===== src/rtl/seg_scan_ctrl.sv =====
// Purpose : 4-digit 7-segment scan controller. Frame-synchronised hex shadow,
//           per-slot blanking gap, optional leading-zero blanking, load/ack handshake.
// Ports   : clk/reset (async, active high); digits_in/dp_in/load capture new data;
//           lz_en enables leading-zero blanking; load_ack/frame_tick are 1-cycle pulses;
//           digit_sel drives the anode decoder; seg_n/dp_n are active-low cathodes.
// Latency : all outputs registered; anode and cathodes change on the same edge.
module seg_scan_ctrl #(
    parameter int REFRESH_DIV  = 50000,
    parameter int BLANK_CYCLES = 500
) (
    input  logic        clk,
    input  logic        reset,
    input  logic [15:0] digits_in,
    input  logic [3:0]  dp_in,
    input  logic        lz_en,
    input  logic        load,
    output logic        load_ack,
    output logic        frame_tick,
    output logic [1:0]  digit_sel,
    output logic [6:0]  seg_n,
    output logic        dp_n
);

    localparam int              CW      = $clog2(REFRESH_DIV);
    localparam logic [CW-1:0]   LAST    = CW'(REFRESH_DIV - 1);
    localparam logic [CW-1:0]   BLANK_C = CW'(BLANK_CYCLES);

    typedef enum logic {
        PH_BLANK = 1'b0,
        PH_SHOW  = 1'b1
    } phase_t;

    logic [CW-1:0] cnt_q,        cnt_d;
    logic [1:0]    sel_q,        sel_d;
    phase_t        phase_q,      phase_d;
    logic [15:0]   stage_dig_q,  stage_dig_d;
    logic [3:0]    stage_dp_q,   stage_dp_d;
    logic [15:0]   shadow_dig_q, shadow_dig_d;
    logic [3:0]    shadow_dp_q,  shadow_dp_d;
    logic          pending_q,    pending_d;
    logic          ack_d, tick_d, dp_d;
    logic [6:0]    seg_d;

    logic          wrap, boundary, commit, lz_blank;
    logic [3:0]    nib, nz_hi;
    logic          dp_bit;

    function automatic logic [6:0] hex7(input logic [3:0] v);
        logic [6:0] s;
        case (v)
            4'h0: s = 7'b1000000;
            4'h1: s = 7'b1111001;
            4'h2: s = 7'b0100100;
            4'h3: s = 7'b0110000;
            4'h4: s = 7'b0011001;
            4'h5: s = 7'b0010010;
            4'h6: s = 7'b0000010;
            4'h7: s = 7'b1111000;
            4'h8: s = 7'b0000000;
            4'h9: s = 7'b0010000;
            4'hA: s = 7'b0001000;
            4'hB: s = 7'b0000011;
            4'hC: s = 7'b1000110;
            4'hD: s = 7'b0100001;
            4'hE: s = 7'b0000110;
            default: s = 7'b0001110;
        endcase
        return s;
    endfunction

    always_comb begin
        wrap     = (cnt_q == LAST);
        cnt_d    = wrap ? '0 : cnt_q + CW'(1);
        sel_d    = wrap ? sel_q + 2'd1 : sel_q;
        boundary = wrap && (sel_q == 2'd3);
        commit   = boundary && pending_q;

        // A load on the boundary edge still lands in staging; the commit on
        // that edge uses the value staged before it, and pending stays set.
        stage_dig_d  = load ? digits_in : stage_dig_q;
        stage_dp_d   = load ? dp_in     : stage_dp_q;
        pending_d    = load ? 1'b1 : (boundary ? 1'b0 : pending_q);
        shadow_dig_d = commit ? stage_dig_q : shadow_dig_q;
        shadow_dp_d  = commit ? stage_dp_q  : shadow_dp_q;
        ack_d        = commit;
        tick_d       = boundary;

        // Decode from next-state values so cathodes line up with digit_sel.
        nib    = shadow_dig_d[3:0];
        dp_bit = shadow_dp_d[0];
        case (sel_d)
            2'd1: begin nib = shadow_dig_d[7:4];   dp_bit = shadow_dp_d[1]; end
            2'd2: begin nib = shadow_dig_d[11:8];  dp_bit = shadow_dp_d[2]; end
            2'd3: begin nib = shadow_dig_d[15:12]; dp_bit = shadow_dp_d[3]; end
            default: ;
        endcase

        // nz_hi[n]: digit n and everything above it is zero.
        nz_hi[3] = (shadow_dig_d[15:12] == 4'h0);
        nz_hi[2] = nz_hi[3] && (shadow_dig_d[11:8] == 4'h0);
        nz_hi[1] = nz_hi[2] && (shadow_dig_d[7:4]  == 4'h0);
        nz_hi[0] = 1'b0;
        lz_blank = lz_en && nz_hi[sel_d];

        phase_d = (cnt_d < BLANK_C) ? PH_BLANK : PH_SHOW;
        if (phase_d == PH_BLANK) begin
            seg_d = 7'h7F;
            dp_d  = 1'b1;
        end else begin
            seg_d = lz_blank ? 7'h7F : hex7(nib);
            dp_d  = ~dp_bit;
        end
    end

    always_ff @(posedge clk or posedge reset) begin
        if (reset) begin
            cnt_q        <= '0;
            sel_q        <= 2'd0;
            phase_q      <= PH_BLANK;
            stage_dig_q  <= '0;
            stage_dp_q   <= '0;
            shadow_dig_q <= '0;
            shadow_dp_q  <= '0;
            pending_q    <= 1'b0;
            load_ack     <= 1'b0;
            frame_tick   <= 1'b0;
            seg_n        <= 7'h7F;
            dp_n         <= 1'b1;
        end else begin
            cnt_q        <= cnt_d;
            sel_q        <= sel_d;
            phase_q      <= phase_d;
            stage_dig_q  <= stage_dig_d;
            stage_dp_q   <= stage_dp_d;
            shadow_dig_q <= shadow_dig_d;
            shadow_dp_q  <= shadow_dp_d;
            pending_q    <= pending_d;
            load_ack     <= ack_d;
            frame_tick   <= tick_d;
            seg_n        <= seg_d;
            dp_n         <= dp_d;
        end
    end

    assign digit_sel = sel_q;

endmodule

===== config.mk =====
export PLATFORM = ihp-sg13g2
export DESIGN_NAME = seg_scan_ctrl
export DESIGN_NICKNAME = d
export VERILOG_FILES = /design/src/rtl/seg_scan_ctrl.sv
export SDC_FILE = /design/constraint.sdc
export NUM_CORES = 1
export LEC_CHECK = 0
export ABC_CLOCK_PERIOD_IN_PS = 5800
export BUFFER_PORTS_ARGS = -buffer_cell sg13g2_buf_2
export CAP_MARGIN = 5
export CORE_MARGIN = 35
export CORE_UTILIZATION = 25
export CTS_CLUSTER_SIZE = 4
export DETAILED_ROUTE_END_ITERATION = 16
export GPL_TIMING_DRIVEN = 0
export SLEW_MARGIN = 20
export SYNTH_ARGS = -nofsm -noshare
export SYNTH_HDL_FRONTEND = slang
export SYNTH_SLANG_ARGS = --single-unit

===== constraint.sdc =====
create_clock -name clk -period 5.8 [get_ports clk]
set_clock_uncertainty 0.05 [all_clocks]
set_input_delay 0.58 -clock clk [delete_from_list [all_inputs] [get_ports clk]]
set_output_delay 0.58 -clock clk [all_outputs]
set_load 0.05 [all_outputs]

# After elaboration in Yosys (flattened, before gate mapping)
# Memories as Yosys holds them, arrays and structs flattened.
# Index checks and enable logic that the tools add are counted.
totals:
  ff_bits: 69
  rom_bits: 112
  output_inout_bits: 12
  n_memories: 1
classes:
  add_sub_neg: 2
  order_cmp: 2
  n_eq_ne: 5
  mux: 13
  bitwise: 1
  reduce_logical: 9
memory_table:
  columns: ["name", "words", "width", "rd", "rd_ports_with_merged_regs", "write_ports", "line", "rtl"]
  rows:
  - ["(name not given)", 16, 7, 1, 0, 0, "50", "case (v)"]
op_table:
  columns: ["operator", "count"]
  rows:
  - ["two-way mux 16 bit", 2]
  - ["adder 16 x 1 -> 16 bit (second input constant)", 1]
  - ["== test 16 bit (second input constant)", 1]
  - ["less-than comparator 16 x 9 -> 1 bit (second input constant)", 1]
  - ["two-way mux 7 bit", 2]
  - ["logical NOT 4 bit", 3]
  - ["one-hot mux 4 bit (3 select lines)", 1]
  - ["== test 2 bit (second input constant)", 3]
  - ["logical AND 1 bit", 5]
  - ["two-way mux 1 bit", 4]
  - ["two-way mux 4 bit", 1]
  - ["less-than comparator 2 x 3 -> 1 bit (second input constant)", 1]
  - ["one-hot mux 1 bit (3 select lines)", 1]
  - ["adder 2 x 1 -> 2 bit (second input constant)", 1]
  - ["binary-select mux 1 bit (select 2 bit)", 1]
  - ["== test 2 x 1 -> 1 bit (second input constant)", 1]
  - ["two-way mux 2 bit", 1]
  - ["nonzero test 2 bit", 1]
  - ["NOT 1 bit", 1]

# Logic depth before layout (Yosys ltp)
# Gate-level depths: netlist (run 1).
depth:
  word_depth: 12
  depth_mapped: 11

# Least setup slack after synthesis (run 1)
# OpenSTA, ideal clock, no wires.
synth_timing:
  kind: "reg-to-reg"
  startpoint: "register cnt_q[12]"
  endpoint: "register seg_n[1]"
  setup_time_ns: 0.138
  t_arrival_ns: 1.721
  required_ns: 5.612
  setup_slack_ns: 3.891
  stages_incl_launch_ff: 12
  path_buffers: 3
  synth_period_minus_slack_ns: 1.909
  path_cell_list: "dfrbpq_1 -> or2_1 -> buf_4 -> nor4_2 -> and3_1 -> buf_1 -> mux2_1 -> a221oi_1 -> buf_8 -> or2_1 -> o21ai_1 -> a221oi_1"
synth_via:
  elab_chain_len: 12
  word_cells_on_any_way: 23
  cone_classes: "add/sub: 1; order compare: 1; eq/ne: 4; mux: 8; reduce/logical: 8; memory: 1"
synth_rtl:
  columns: ["item", "line", "rtl"]
  rows:
  - ["from (decl)", "33", "logic [CW-1:0] cnt_q, cnt_d;"]
  - ["from (signal assigned)", "130", "cnt_q <= cnt_d;"]
  - ["== test 16 bit (*)", "72", "wrap = (cnt_q == LAST);"]
  - ["logical AND 1 bit (*)", "75", "boundary = wrap && (sel_q == 2'd3);"]
  - ["logical AND 1 bit (*)", "76", "commit = boundary && pending_q;"]
  - ["two-way mux 16 bit (*)", "83", "shadow_dig_d = commit ? stage_dig_q : shadow_dig_q;"]
  - ["via shadow_dig_d[12]", "38", "logic [15:0] shadow_dig_q, shadow_dig_d;"]
  - ["branches (longest 6 deep; another with memory read (16 x 7 bit))", null, null]
  - ["two-way mux 7 bit (*)", "110", "seg_d = lz_blank ? 7'h7F : hex7(nib);"]
  - ["two-way mux 7 bit (*)", "106", "if (phase_d == PH_BLANK) begin"]
  - ["to (signal assigned)", "140", "seg_n <= seg_d;"]
  - ["to (decl)", "20", "output logic [6:0] seg_n,"]
# Mark *: on every way through the listed nets, which the timed path passes. The select of a mux whose other input is x is not followed.
# A chain may end at the register's enable or synchronous reset.

# Worst setup path in the final report (run 1)
layout_timing:
  startpoint: "register cnt_q[3]"
  endpoint: "register seg_n[2]"
layout_via:
  elab_chain_len: 12
  word_cells_on_any_way: 23
  cone_classes: "add/sub: 1; order compare: 1; eq/ne: 4; mux: 8; reduce/logical: 8; memory: 1"
layout_rtl:
  columns: ["item", "line"]
  rows:
  - ["branches (longest 11 deep; another with adder 16 x 1 -> 16 bit)", null]
  - ["two-way mux 7 bit (*)", "106"]
# Mark *: on every way between the ends. The select of a mux whose other input is x is not followed.

==> flow_summary.ini, run 1 <==
[die]
io_pins = 36
die_area_mm2 = 0.0528
start_util = 0.258
die_y_um = 230
rows = 41
core_mm2 = 0.0248
tap_cells = 0
dieWidth_um = 230

[setup_path]
cp.arrival_ns = 2.55
cp_max_fo = 8
worstSetupPathType = flip-flop to flip-flop
worstPathRequired_ns = 5.90
critPathMaxStageDelay_ns = 0.23
setup.worst_path.end_class = flip-flop
crit_slowest_cell = buf_1
crit_path_cell_trace = nand4_1, buf_4, nor3_2, buf_1, and2_1, buf_2, buf_1, mux2_1, mux2_1, mux2_1, buf_4, buf_1, and2_1, a221oi_1
worst_setup_path_start_kind = flip-flop

[clock_tree]
cts.clk_slew.worst_paths_ns = 0.03
cts_resized = 0
cts-root-buf = buf_8
cts_max_path_buffers = 2
clk_latency_ns = 0.29
postCtsSetupBuffers = 0
tritoncts = done
hold_buffers = 0
h-tree-depth = 4
cts.sinks = 69
cts_buffers = 17

[route]
dr.first_iter.drc_count = 126
ant_nets = 0
drcViolationCount = 0
viasPerCell = 6.27
vias = 2569
wl_per_cell_um = 28.9
wl_metal2_um = 6050
metal3_length_um = 5590
drt_pass1_iterations = 4
route.metal4.wl_um = 223
drt-total-wl_um = 11900

[place]
dp_hpwl_um = 9390
portBuffers = 35
gp_congestion = 0.496

[yosys]
synth_flop_cell = dfrbpq_1
synth_area_per_cell_um2 = 19.9
seq_area_frac_synth = 0.529
synth_seq_cells = 69
netlist_instances = 321
synthDistinctLibCells = 36
syn_nets = 345
yosys_warnings = 1
syn_area_mm2 = 0.00639

[power]
p_per_area_mw_per_mm2 = 165
irDropWorstVdd_v = 0.00173
power.leakage_nw = 1120

[timing]
finalCritPeriodShare = 0.422
fmax_mhz = 408
worst_pin_slew_ns = 0.390
setup_tns_ns = 0
period_minus_slack_ns = 2.45
drv_fanout = 1
drv_slew = 0
setup_viol = 0
hold_viol_final = 0
relSlewSlack = 0.845
rsz0062_at_grt = false

[finish]
n_fill_cell = 1605
drive_gt1_frac = 0.176
antenna_cells = 0
nNetsFinal = 425
synthToLayoutAreaGrowth_pct = 20.6
final_util = 0.311

[run]
maxCapViolations = 0

[run_status]
violations = fanout limit
outcome = finished, violations left

[grt]
grt_use_total = 0.0316
grt_pass1_vias = 2683
antenna_found_initial = 0
grt-ovfl-total = 0
grt_max_degree = 17
grt_first_pass_wirelength_um = 18500

[hold_path]
hold_path.class = flip-flop to flip-flop
[kinds of logic (layout without fill, tap and decap cells)]
kind of cell / Yosys count / in the layout / synth area share
AO/OA/AOI/OAI: 36 / 36 / 0.0591
XOR/XNOR: 15 / 15 / 0.0341
buffers and inverters: 34 / 123 / 0.0451
flip-flops: 69 / 69 / 0.529
multiplexers: 61 / 61 / 0.177
AND/OR/NAND/NOR: 106 / 106 / 0.156
[metal layers]
layer / track usage / vias to the layer above / part of all wire
Metal5: 0 / - / 0
Metal4: 0.000495 / 0 / 0.019
Metal3: 0.0549 / 50 / 0.47
Metal2: 0.0727 / 1154 / 0.51
Metal1: - / 1365 / -
[cell usage after synthesis, drive strengths merged (8+ instances only)]
cell type / number / area, µm²
nand2: 16 / 123
inv: 18 / 98.0
dfrbpq: 69 / 3380
nand3: 15 / 136
mux2: 60 / 1090
nor2: 18 / 131
buf: 16 / 191
nor4: 9 / 109
xnor2: 8 / 116
nand4: 9 / 98.0
and2: 9 / 81.6
o21ai: 18 / 163
[layout by cell type (no fill, tap or decap), drive strengths merged]
cell    count
nand2      16
nor3        7
and4        2
or4         1
nand2b      7
nor4        9
dfrbpq     69
nor2b       5
and3        1
a21o        3
or3         1
or2         5
and2        9
buf        94
o21ai      18
a21oi       7
xnor2       8
inv        29
nand3      15
nand4       9
a22oi       1
mux2       60
a221oi      7
mux4        1
xor2        7
nor2       18
nand3b      1
[layout make-up]
| class | count | area (µm²) | share of cell area |
|---|---|---|---|
| buffer | 16 | 191 | 0.0247 |
| clock buffer | 17 | 749 | 0.0972 |
| clock inverter | 11 | 59.9 | 0.00777 |
| inverter | 18 | 98.0 | 0.0127 |
| multi-input combinational | 218 | 2720 | 0.353 |
| sequential | 69 | 3380 | 0.439 |
| timing repair buffer | 61 | 506 | 0.0657 |
[registers in the layout (all words and copies together), names as in the netlist]
name	flops
cnt_q	16
digit_sel	2
dp_n	1
frame_tick	1
load_ack	1
pending_q	1
seg_n	7
shadow_dig_q	16
shadow_dp_q	4
stage_dig_q	16
stage_dp_q	4
[power breakdown]
group	switching, mW	total [mW]	internal, mW
Sequential	0.00623	0.659	0.652
Clock	0.166	0.585	0.418
Combinational	0.0115	0.0259	0.0144
Total	0.184	1.27	1.08
[worst max-delay path: cells and delay by family, from the launching register on]
kind / cells / cell delay (ns)
buffers and inverters: 6 / 0.89
multiplexers: 3 / 0.52
AND/OR/NAND/NOR: 4 / 0.50
flip-flops: 1 / 0.22
AO/OA/AOI/OAI: 1 / 0.12
[through the flow]
| stage | instances | cell area (µm²) | setup WS, ns | hold slack, ns | total power, mW |
|---|---|---|---|---|---|
| after floorplan | 321 | 6390 | 3.76 | 0.215 | 0.678 |
| after global placement | 356 | 6710 | 3.29 | 0.232 | 0.689 |
| after detailed placement | 382 | 6900 | 3.37 | 0.236 | 0.691 |
| after CTS | 410 | 7710 | 3.35 | 0.245 | 1.28 |
| after global routing | 410 | 7710 | 3.21 | 0.251 | 1.30 |
| final | 410 | 7710 | 3.35 | 0.242 | 1.27 |
[path summary, 6_finish.rpt]
check / start / endpoint / slack, ns / depth (start not counted)
setup reg to reg: cnt_q[3] / seg_n[2] / 3.35 / 14
setup / recovery: cnt_q[3] / seg_n[2] / 3.35 / 14
hold / removal: cnt_q[11] / cnt_q[11] / 0.24 / 1
hold reg to reg: cnt_q[11] / cnt_q[11] / 0.24 / 1
min in group asynchronous: reset / shadow_dig_q[1] / 0.66 / 3
max in group asynchronous: reset / cnt_q[0] / 4.42 / 5
Power figures use the tool's default switching activity.
==> inputs of run 2 (changes only) <==
--- a/config.mk
+++ b/config.mk
@@ -5,7 +5,8 @@
 export SDC_FILE = /design/constraint.sdc
 export NUM_CORES = 1
 export LEC_CHECK = 0
-export ABC_CLOCK_PERIOD_IN_PS = 5800
+export ABC_AREA = 1
+export ABC_CLOCK_PERIOD_IN_PS = 2500
 export BUFFER_PORTS_ARGS = -buffer_cell sg13g2_buf_2
 export CAP_MARGIN = 5
 export CORE_MARGIN = 35
==> constraint.sdc (replaced) <==
create_clock -name clk -period 2.5 [get_ports clk]
set_clock_uncertainty 0.05 [all_clocks]
set_input_delay 0.25 -clock clk [delete_from_list [all_inputs] [get_ports clk]]
set_output_delay 0.25 -clock clk [all_outputs]
set_load 0.05 [all_outputs]
==> run 2 against run 1 <==
Effect of this change: the flow still finishes with violations (fanout limit); sequential power grew 130%; clock power grew 130%; design area shrank 1.5%; synthesized area shrank 1.6%; hold slack worse by 0.18 ns; register-to-register slack lost 3.1 ns; combinational power is 150% higher; global-route usage is 0.063 points higher.
==> flow_summary.ini, run 2 <==
[setup_path]
critPathMaxStageDelay_ns = 0.24
cp.arrival_ns = 2.34
worstSetupPathType = flip-flop to flip-flop
setup.worst_path.end_class = flip-flop
worst_setup_path_start_kind = flip-flop
worstPathRequired_ns = 2.60
crit_slowest_cell = nand4_1
cp_max_fo = 8
crit_path_cell_trace = nand2_2, nor2_2, nand2_2, nor2_2, nand4_1, nor2_2, buf_8, buf_8, buf_1, nand2_2, nand2_1, nor2_1, nor2_1, nand2_2, nand2_1, nand2_1, nand2_1, nor2b_2, nor3_1
critPathBufInv = 3
cpLargestDelayFamily = simple AND/OR/NAND/NOR gates

[timing]
setup_viol = 0
relSlewSlack = 0.900
drv_fanout = 1
period_minus_slack_ns = 2.24
finalCritPeriodShare = 0.896
rsz0062_at_grt = false
drv_slew = 0
hold_viol_final = 0
setup_tns_ns = 0
worst_pin_slew_ns = 0.251
fmax_mhz = 446

[yosys]
syn_nets = 451
yosys_warnings = 1
synth_area_leader_cell = dfrbpq_1
netlist_instances = 427
syn_area_mm2 = 0.00629
synthDistinctLibCells = 28
synth_area_leaders = dfrbpq_1, nand2_1, inv_1
synth_top_cell_area_share = 0.538
synth_flop_cell = dfrbpq_1
seq_area_frac_synth = 0.538
synthMostInstantiatedCell = nand2_1
synthTopCellsByCount = nand2_1, inv_1, dfrbpq_1, nor2_1, nand3_1
synth_seq_cells = 69
synth_area_per_cell_um2 = 14.7

[finish]
antenna_cells = 0
drive_gt1_frac = 0.178
reg_top3 = cnt_q: 16 flops, shadow_dig_q: 16 flops, stage_dig_q: 16 flops
synthToLayoutAreaGrowth_pct = 20.7
nNetsFinal = 527
instances_no_fill = 512
most-common-layout-cells = inv_1, nand2_1, dfrbpq_1
final_common_cell = inv_1

[power]
p_sw_frac = 0.148
p_int_mw = 2.50
power.leakage_nw = 1100
irDropWorstVdd_v = 0.0145
p_seq_frac = 0.516
p_comb_frac = 0.022
clockPowerShare = 0.462
p_per_area_mw_per_mm2 = 388
p_sw_mw = 0.436

[clock_tree]
cts-root-buf = buf_8
tritoncts = done
cts_max_path_buffers = 2
cts.sinks = 69
hold_buffers = 0
clk_latency_ns = 0.30
cts_buffers = 17
postCtsSetupBuffers = 0
cts.clk_slew.worst_paths_ns = 0.03
cts_resized = 0
h-tree-depth = 4

[route]
drt_pass1_iterations = 4
vias = 2803
ant_nets = 0
drt-total-wl_um = 12000
viasPerCell = 5.47
wl_per_cell_um = 23.5
dr.first_iter.drc_count = 140
drcViolationCount = 0

[grt]
grt.metal3_usage = 0.0513
grt_most_used_layer = Metal2
grt-ovfl-total = 0
grtUsagemetal2 = 0.0805
antenna_found_initial = 0
grt_use_total = 0.0322
grt_pass1_vias = 2949
gr-usage-metal4 = 0
grt_max_degree = 17
grt_first_pass_wirelength_um = 18900

[die]
die_y_um = 229
die_area_mm2 = 0.0523
dieWidth_um = 229
rows = 41
core_mm2 = 0.0245
start_util = 0.256
tap_cells = 0
io_pins = 36

[run_status]
violations = fanout limit
outcome = finished, violations left

[place]
dp.cells = 480
dp_hpwl_um = 9730
gp_congestion = 0.485
portBuffers = 34

[hold_path]
hold_path.class = input port to flip-flop

[run]
maxCapViolations = 0
## run 2: cell count changes after synthesis, moves of 6 or more
| cell | delta |
|---|---|
| nor4_1 | -6 |
| nor2_2 | +13 |
| nand2_1 | +67 |
| nand2b_1 | +6 |
| inv_1 | +55 |
| xor2_1 | -6 |
| mux2_1 | -57 |
| o21ai_1 | +6 |
| nor2_1 | +35 |
| a221oi_1 | -7 |
| and2_1 | -6 |
| nand2_2 | +11 |
| nand3_1 | +11 |
## run 2: worst register-to-register path, stage by stage, from the launching register on
cell      delay [ns]
dfrbpq_1        0.22
nand2_2         0.09
nor2_2          0.08
nand2_2         0.07
nor2_2          0.10
nand4_1         0.24
nor2_2          0.12
buf_8           0.10
buf_8           0.07
buf_1           0.19
nand2_2         0.09
nand2_1         0.07
nor2_1          0.04
nor2_1          0.11
nand2_2         0.12
nand2_1         0.07
nand2_1         0.08
nand2_1         0.06
nor2b_2         0.04
nor3_1          0.10
## run 2: logic make-up after synthesis
group           Yosys count  share of synthesized area
flops                    69                      0.538
mux                       1                    0.00289
simple gates            226                      0.303
xor+xnor                  6                     0.0138
buf+inv                  85                     0.0828
compound gates           40                     0.0603
## run 2: final timing paths
path	slack, ns	from	cells after the start	to
min in group asynchronous	0.40	reset	4	shadow_dig_q[8]
max in group asynchronous	1.46	reset	6	shadow_dp_q[2]
max	0.26	cnt_q[0]	19	seg_n[0]
min	0.07	digits_in[14]	3	stage_dig_q[14]
min reg2reg	0.24	cnt_q[0]	1	cnt_q[0]
max reg2reg	0.26	cnt_q[0]	19	seg_n[0]
## run 2: layout make-up
| cell class | instances | area, µm² |
|---|---|---|
| Fill cell | 1673 | 17000 |
| Inverter | 77 | 430 |
| Clock buffer | 17 | 749 |
| Multi-Input combinational cell | 273 | 2390 |
| Clock inverter | 11 | 59.9 |
| Sequential cell | 69 | 3380 |
| Buffer | 8 | 90.7 |
| Timing Repair Buffer | 57 | 492 |
## run 2: layer usage
metal   wire, µm  share of wire
Metal3      5180           0.43
Metal2      6460           0.54
Metal4       371          0.031
Metal5         0              0
## run 2: stage by stage
step                utilization  hold WS (ns)  setup slack, ns  power, mW  instance area (µm²)
floorplan                     -         0.218            0.779       1.57                 6290
global placement          0.269         0.231            0.302       1.59                 6600
detailed placement        0.274         0.243            0.157       1.59                 6740
CTS                       0.307        0.0480            0.114       2.97                 7540
global route              0.309        0.0234           0.0168       3.03                 7590
finish                    0.309        0.0652            0.259       2.94                 7590
## run 2: power groups by stage
stage / Combinational, mW / Clock [mW] / Sequential (mW)
floorplan: 0.0347 / 0 / 1.53
global placement: 0.0565 / 0 / 1.53
detailed placement: 0.0661 / 0 / 1.53
CTS: 0.0663 / 1.39 / 1.52
global route: 0.0741 / 1.44 / 1.52
finish: 0.0644 / 1.36 / 1.52
==> inputs of run 3 (changes only) <==
--- a/config.mk
+++ b/config.mk
@@ -11,6 +11,7 @@
 export CAP_MARGIN = 5
 export CORE_MARGIN = 35
 export CORE_UTILIZATION = 25
+export CTS_BUF_LIST = sg13g2_buf_8
 export CTS_CLUSTER_SIZE = 4
 export DETAILED_ROUTE_END_ITERATION = 16
 export GPL_TIMING_DRIVEN = 0
==> run 3 against run 2 <==
Effect of this change: the flow still finishes with violations (fanout limit); sequential share of layout area up 2.1 points; first-iteration DRC count up 38%; non-clock buffer count unchanged; global-route usage about the same; critical path depth unchanged; maximum frequency up 1.6%; clock power down 40%; setup slack better by 0.035 ns; cell count unchanged; count of clock-buffer cells in the layout unchanged; register-to-register slack better by 0.03 ns; critical path type unchanged; critical endpoint unchanged; largest power group unchanged.
==> flow_summary.ini, run 3 (same netlist as run 2, synthesis figures left out) <==
[finish]
most-common-layout-cells = inv_1, nand2_1, dfrbpq_1
antenna_cells = 0
nNetsFinal = 527
n_fill_cell = 1711
final_common_cell = inv_1
instances_no_fill = 512
drive_gt1_frac = 0.178
synthToLayoutAreaGrowth_pct = 15.1
reg_top3 = cnt_q: 16 flops, shadow_dig_q: 16 flops, stage_dig_q: 16 flops

[route]
wl_per_cell_um = 23.4
drt_pass1_iterations = 4
drt-total-wl_um = 12000
vias = 2793
viasPerCell = 5.46
dr.first_iter.drc_count = 193
drcViolationCount = 0
ant_nets = 0

[setup_path]
setup.worst_path.end_class = flip-flop
cp_max_fo = 8
rr_worst_depth = 19
cp.arrival_ns = 2.24
worstSetupPathType = flip-flop to flip-flop
r2r_slack_ns = 0.29
r2r-end = seg_n[0]
worstPathRequired_ns = 2.53
worst_setup_path_start_kind = flip-flop
rr_startpoint = cnt_q[8]

[die]
start_util = 0.256
die_y_um = 229
core_mm2 = 0.0245
tap_cells = 0
dieWidth_um = 229
die_area_mm2 = 0.0523
rows = 41
io_pins = 36

[power]
irDropWorstVdd_v = 0.00971
p_comb_frac = 0.027
p_seq_frac = 0.631
power.leakage_nw = 1100
p_sw_mw = 0.359
p_per_area_mw_per_mm2 = 332
clockPowerShare = 0.342
p_sw_frac = 0.149
p_int_mw = 2.04

[grt]
grt_max_degree = 17
grt_use_total = 0.0320
grt_first_pass_wirelength_um = 18800
antenna_found_initial = 0
grt-ovfl-total = 0
grt_pass1_vias = 2947

[clock_tree]
cts.sinks = 69
cts_max_path_buffers = 2
clk_latency_ns = 0.23
cts-root-buf = buf_8
cts_resized = 0
hold_buffers = 0
tritoncts = done
cts_buffers = 17
h-tree-depth = 4
postCtsSetupBuffers = 0
cts.clk_slew.worst_paths_ns = 0.03

[run_status]
violations = fanout limit
outcome = finished, violations left

[timing]
setup_tns_ns = 0
whs_ns = 0.134
relSlewSlack = 0.900
rsz0062_at_grt = false
setup_viol = 0
hold_viol_final = 0
finalCritPeriodShare = 0.882
fmax_mhz = 453
worst_pin_slew_ns = 0.251
period_minus_slack_ns = 2.21
drv_slew = 0
drv_fanout = 1

[run]
maxCapViolations = 0

[hold_path]
hold-path-cell-count = 3
hold_end = stage_dig_q[14]
min_from = digits_in[14]
hold_path.class = input port to flip-flop

[place]
dp_hpwl_um = 9730
dp.cells = 480
gp_congestion = 0.485
portBuffers = 34
run 3: cell types whose count changed in the layout (fill, tap and decap cells not counted):
cell	delta
buf_16	-16
buf_8	+16
run 3: how the worst max path moves through the flow:
stage                         from             end
after CTS                 cnt_q[0]        seg_n[0]
after detailed placement  cnt_q[8]        seg_n[0]
final                     cnt_q[8]        seg_n[0]
after floorplan           cnt_q[0]        seg_n[1]
after global routing      cnt_q[0]        seg_n[1]
after global placement       reset  stage_dig_q[7]
run 3: layout make-up:
type,instances,area [µm²],area share
plain buffers,8,90.7,0.0125
multi-input cells,273,2390,0.330
clock inverters,11,59.9,0.00827
repair buffers,57,492,0.0679
flip-flops and latches,69,3380,0.467
inverters,77,430,0.0594
clock buffers,17,401,0.0554
run 3: stage by stage:
step / cell area, µm² / total power [mW] / setup WS [ns] / util
floorplan: 6290 / 1.57 / 0.779 / -
global placement: 6600 / 1.59 / 0.302 / 0.269
detailed placement: 6740 / 1.59 / 0.157 / 0.274
CTS: 7200 / 2.42 / 0.132 / 0.293
global route: 7240 / 2.47 / 0.104 / 0.295
finish: 7240 / 2.40 / 0.294 / 0.295
run 3: per-layer routing:
metal	wire length, µm	part of all wire	up-vias	GRT usage
Metal1	-	-	1532	-
Metal2	6640	0.55	1223	0.0808
Metal3	5130	0.43	38	0.0501
Metal4	215	0.018	0	0
Metal5	0	0	-	0
run 3: power groups by stage:
stage | Combinational, mW | Clock (mW) | Sequential (mW)
2_1_floorplan | 0.0347 | 0 | 1.53
3_3_place_gp | 0.0565 | 0 | 1.53
3_5_place_dp | 0.0661 | 0 | 1.53
4_1_cts | 0.0663 | 0.837 | 1.52
5_1_grt | 0.0740 | 0.882 | 1.52
6_report | 0.0644 | 0.821 | 1.52
run 3: critical path, stage by stage, from the launching register on:
cell and delay, ns:
dfrbpq_1 0.21, nand2_2 0.10, inv_2 0.06, nand3_1 0.09, nor2_2 0.09, nand4_1 0.23, nor2_2 0.12, buf_8 0.10
buf_8 0.07, buf_1 0.19, nand2_2 0.09, nand2_1 0.07, nor2_1 0.04, nor2_1 0.11, nand2_2 0.12, nand2_1 0.07
nand2_1 0.07, nand2_1 0.05, nor2b_2 0.04, nor3_1 0.10
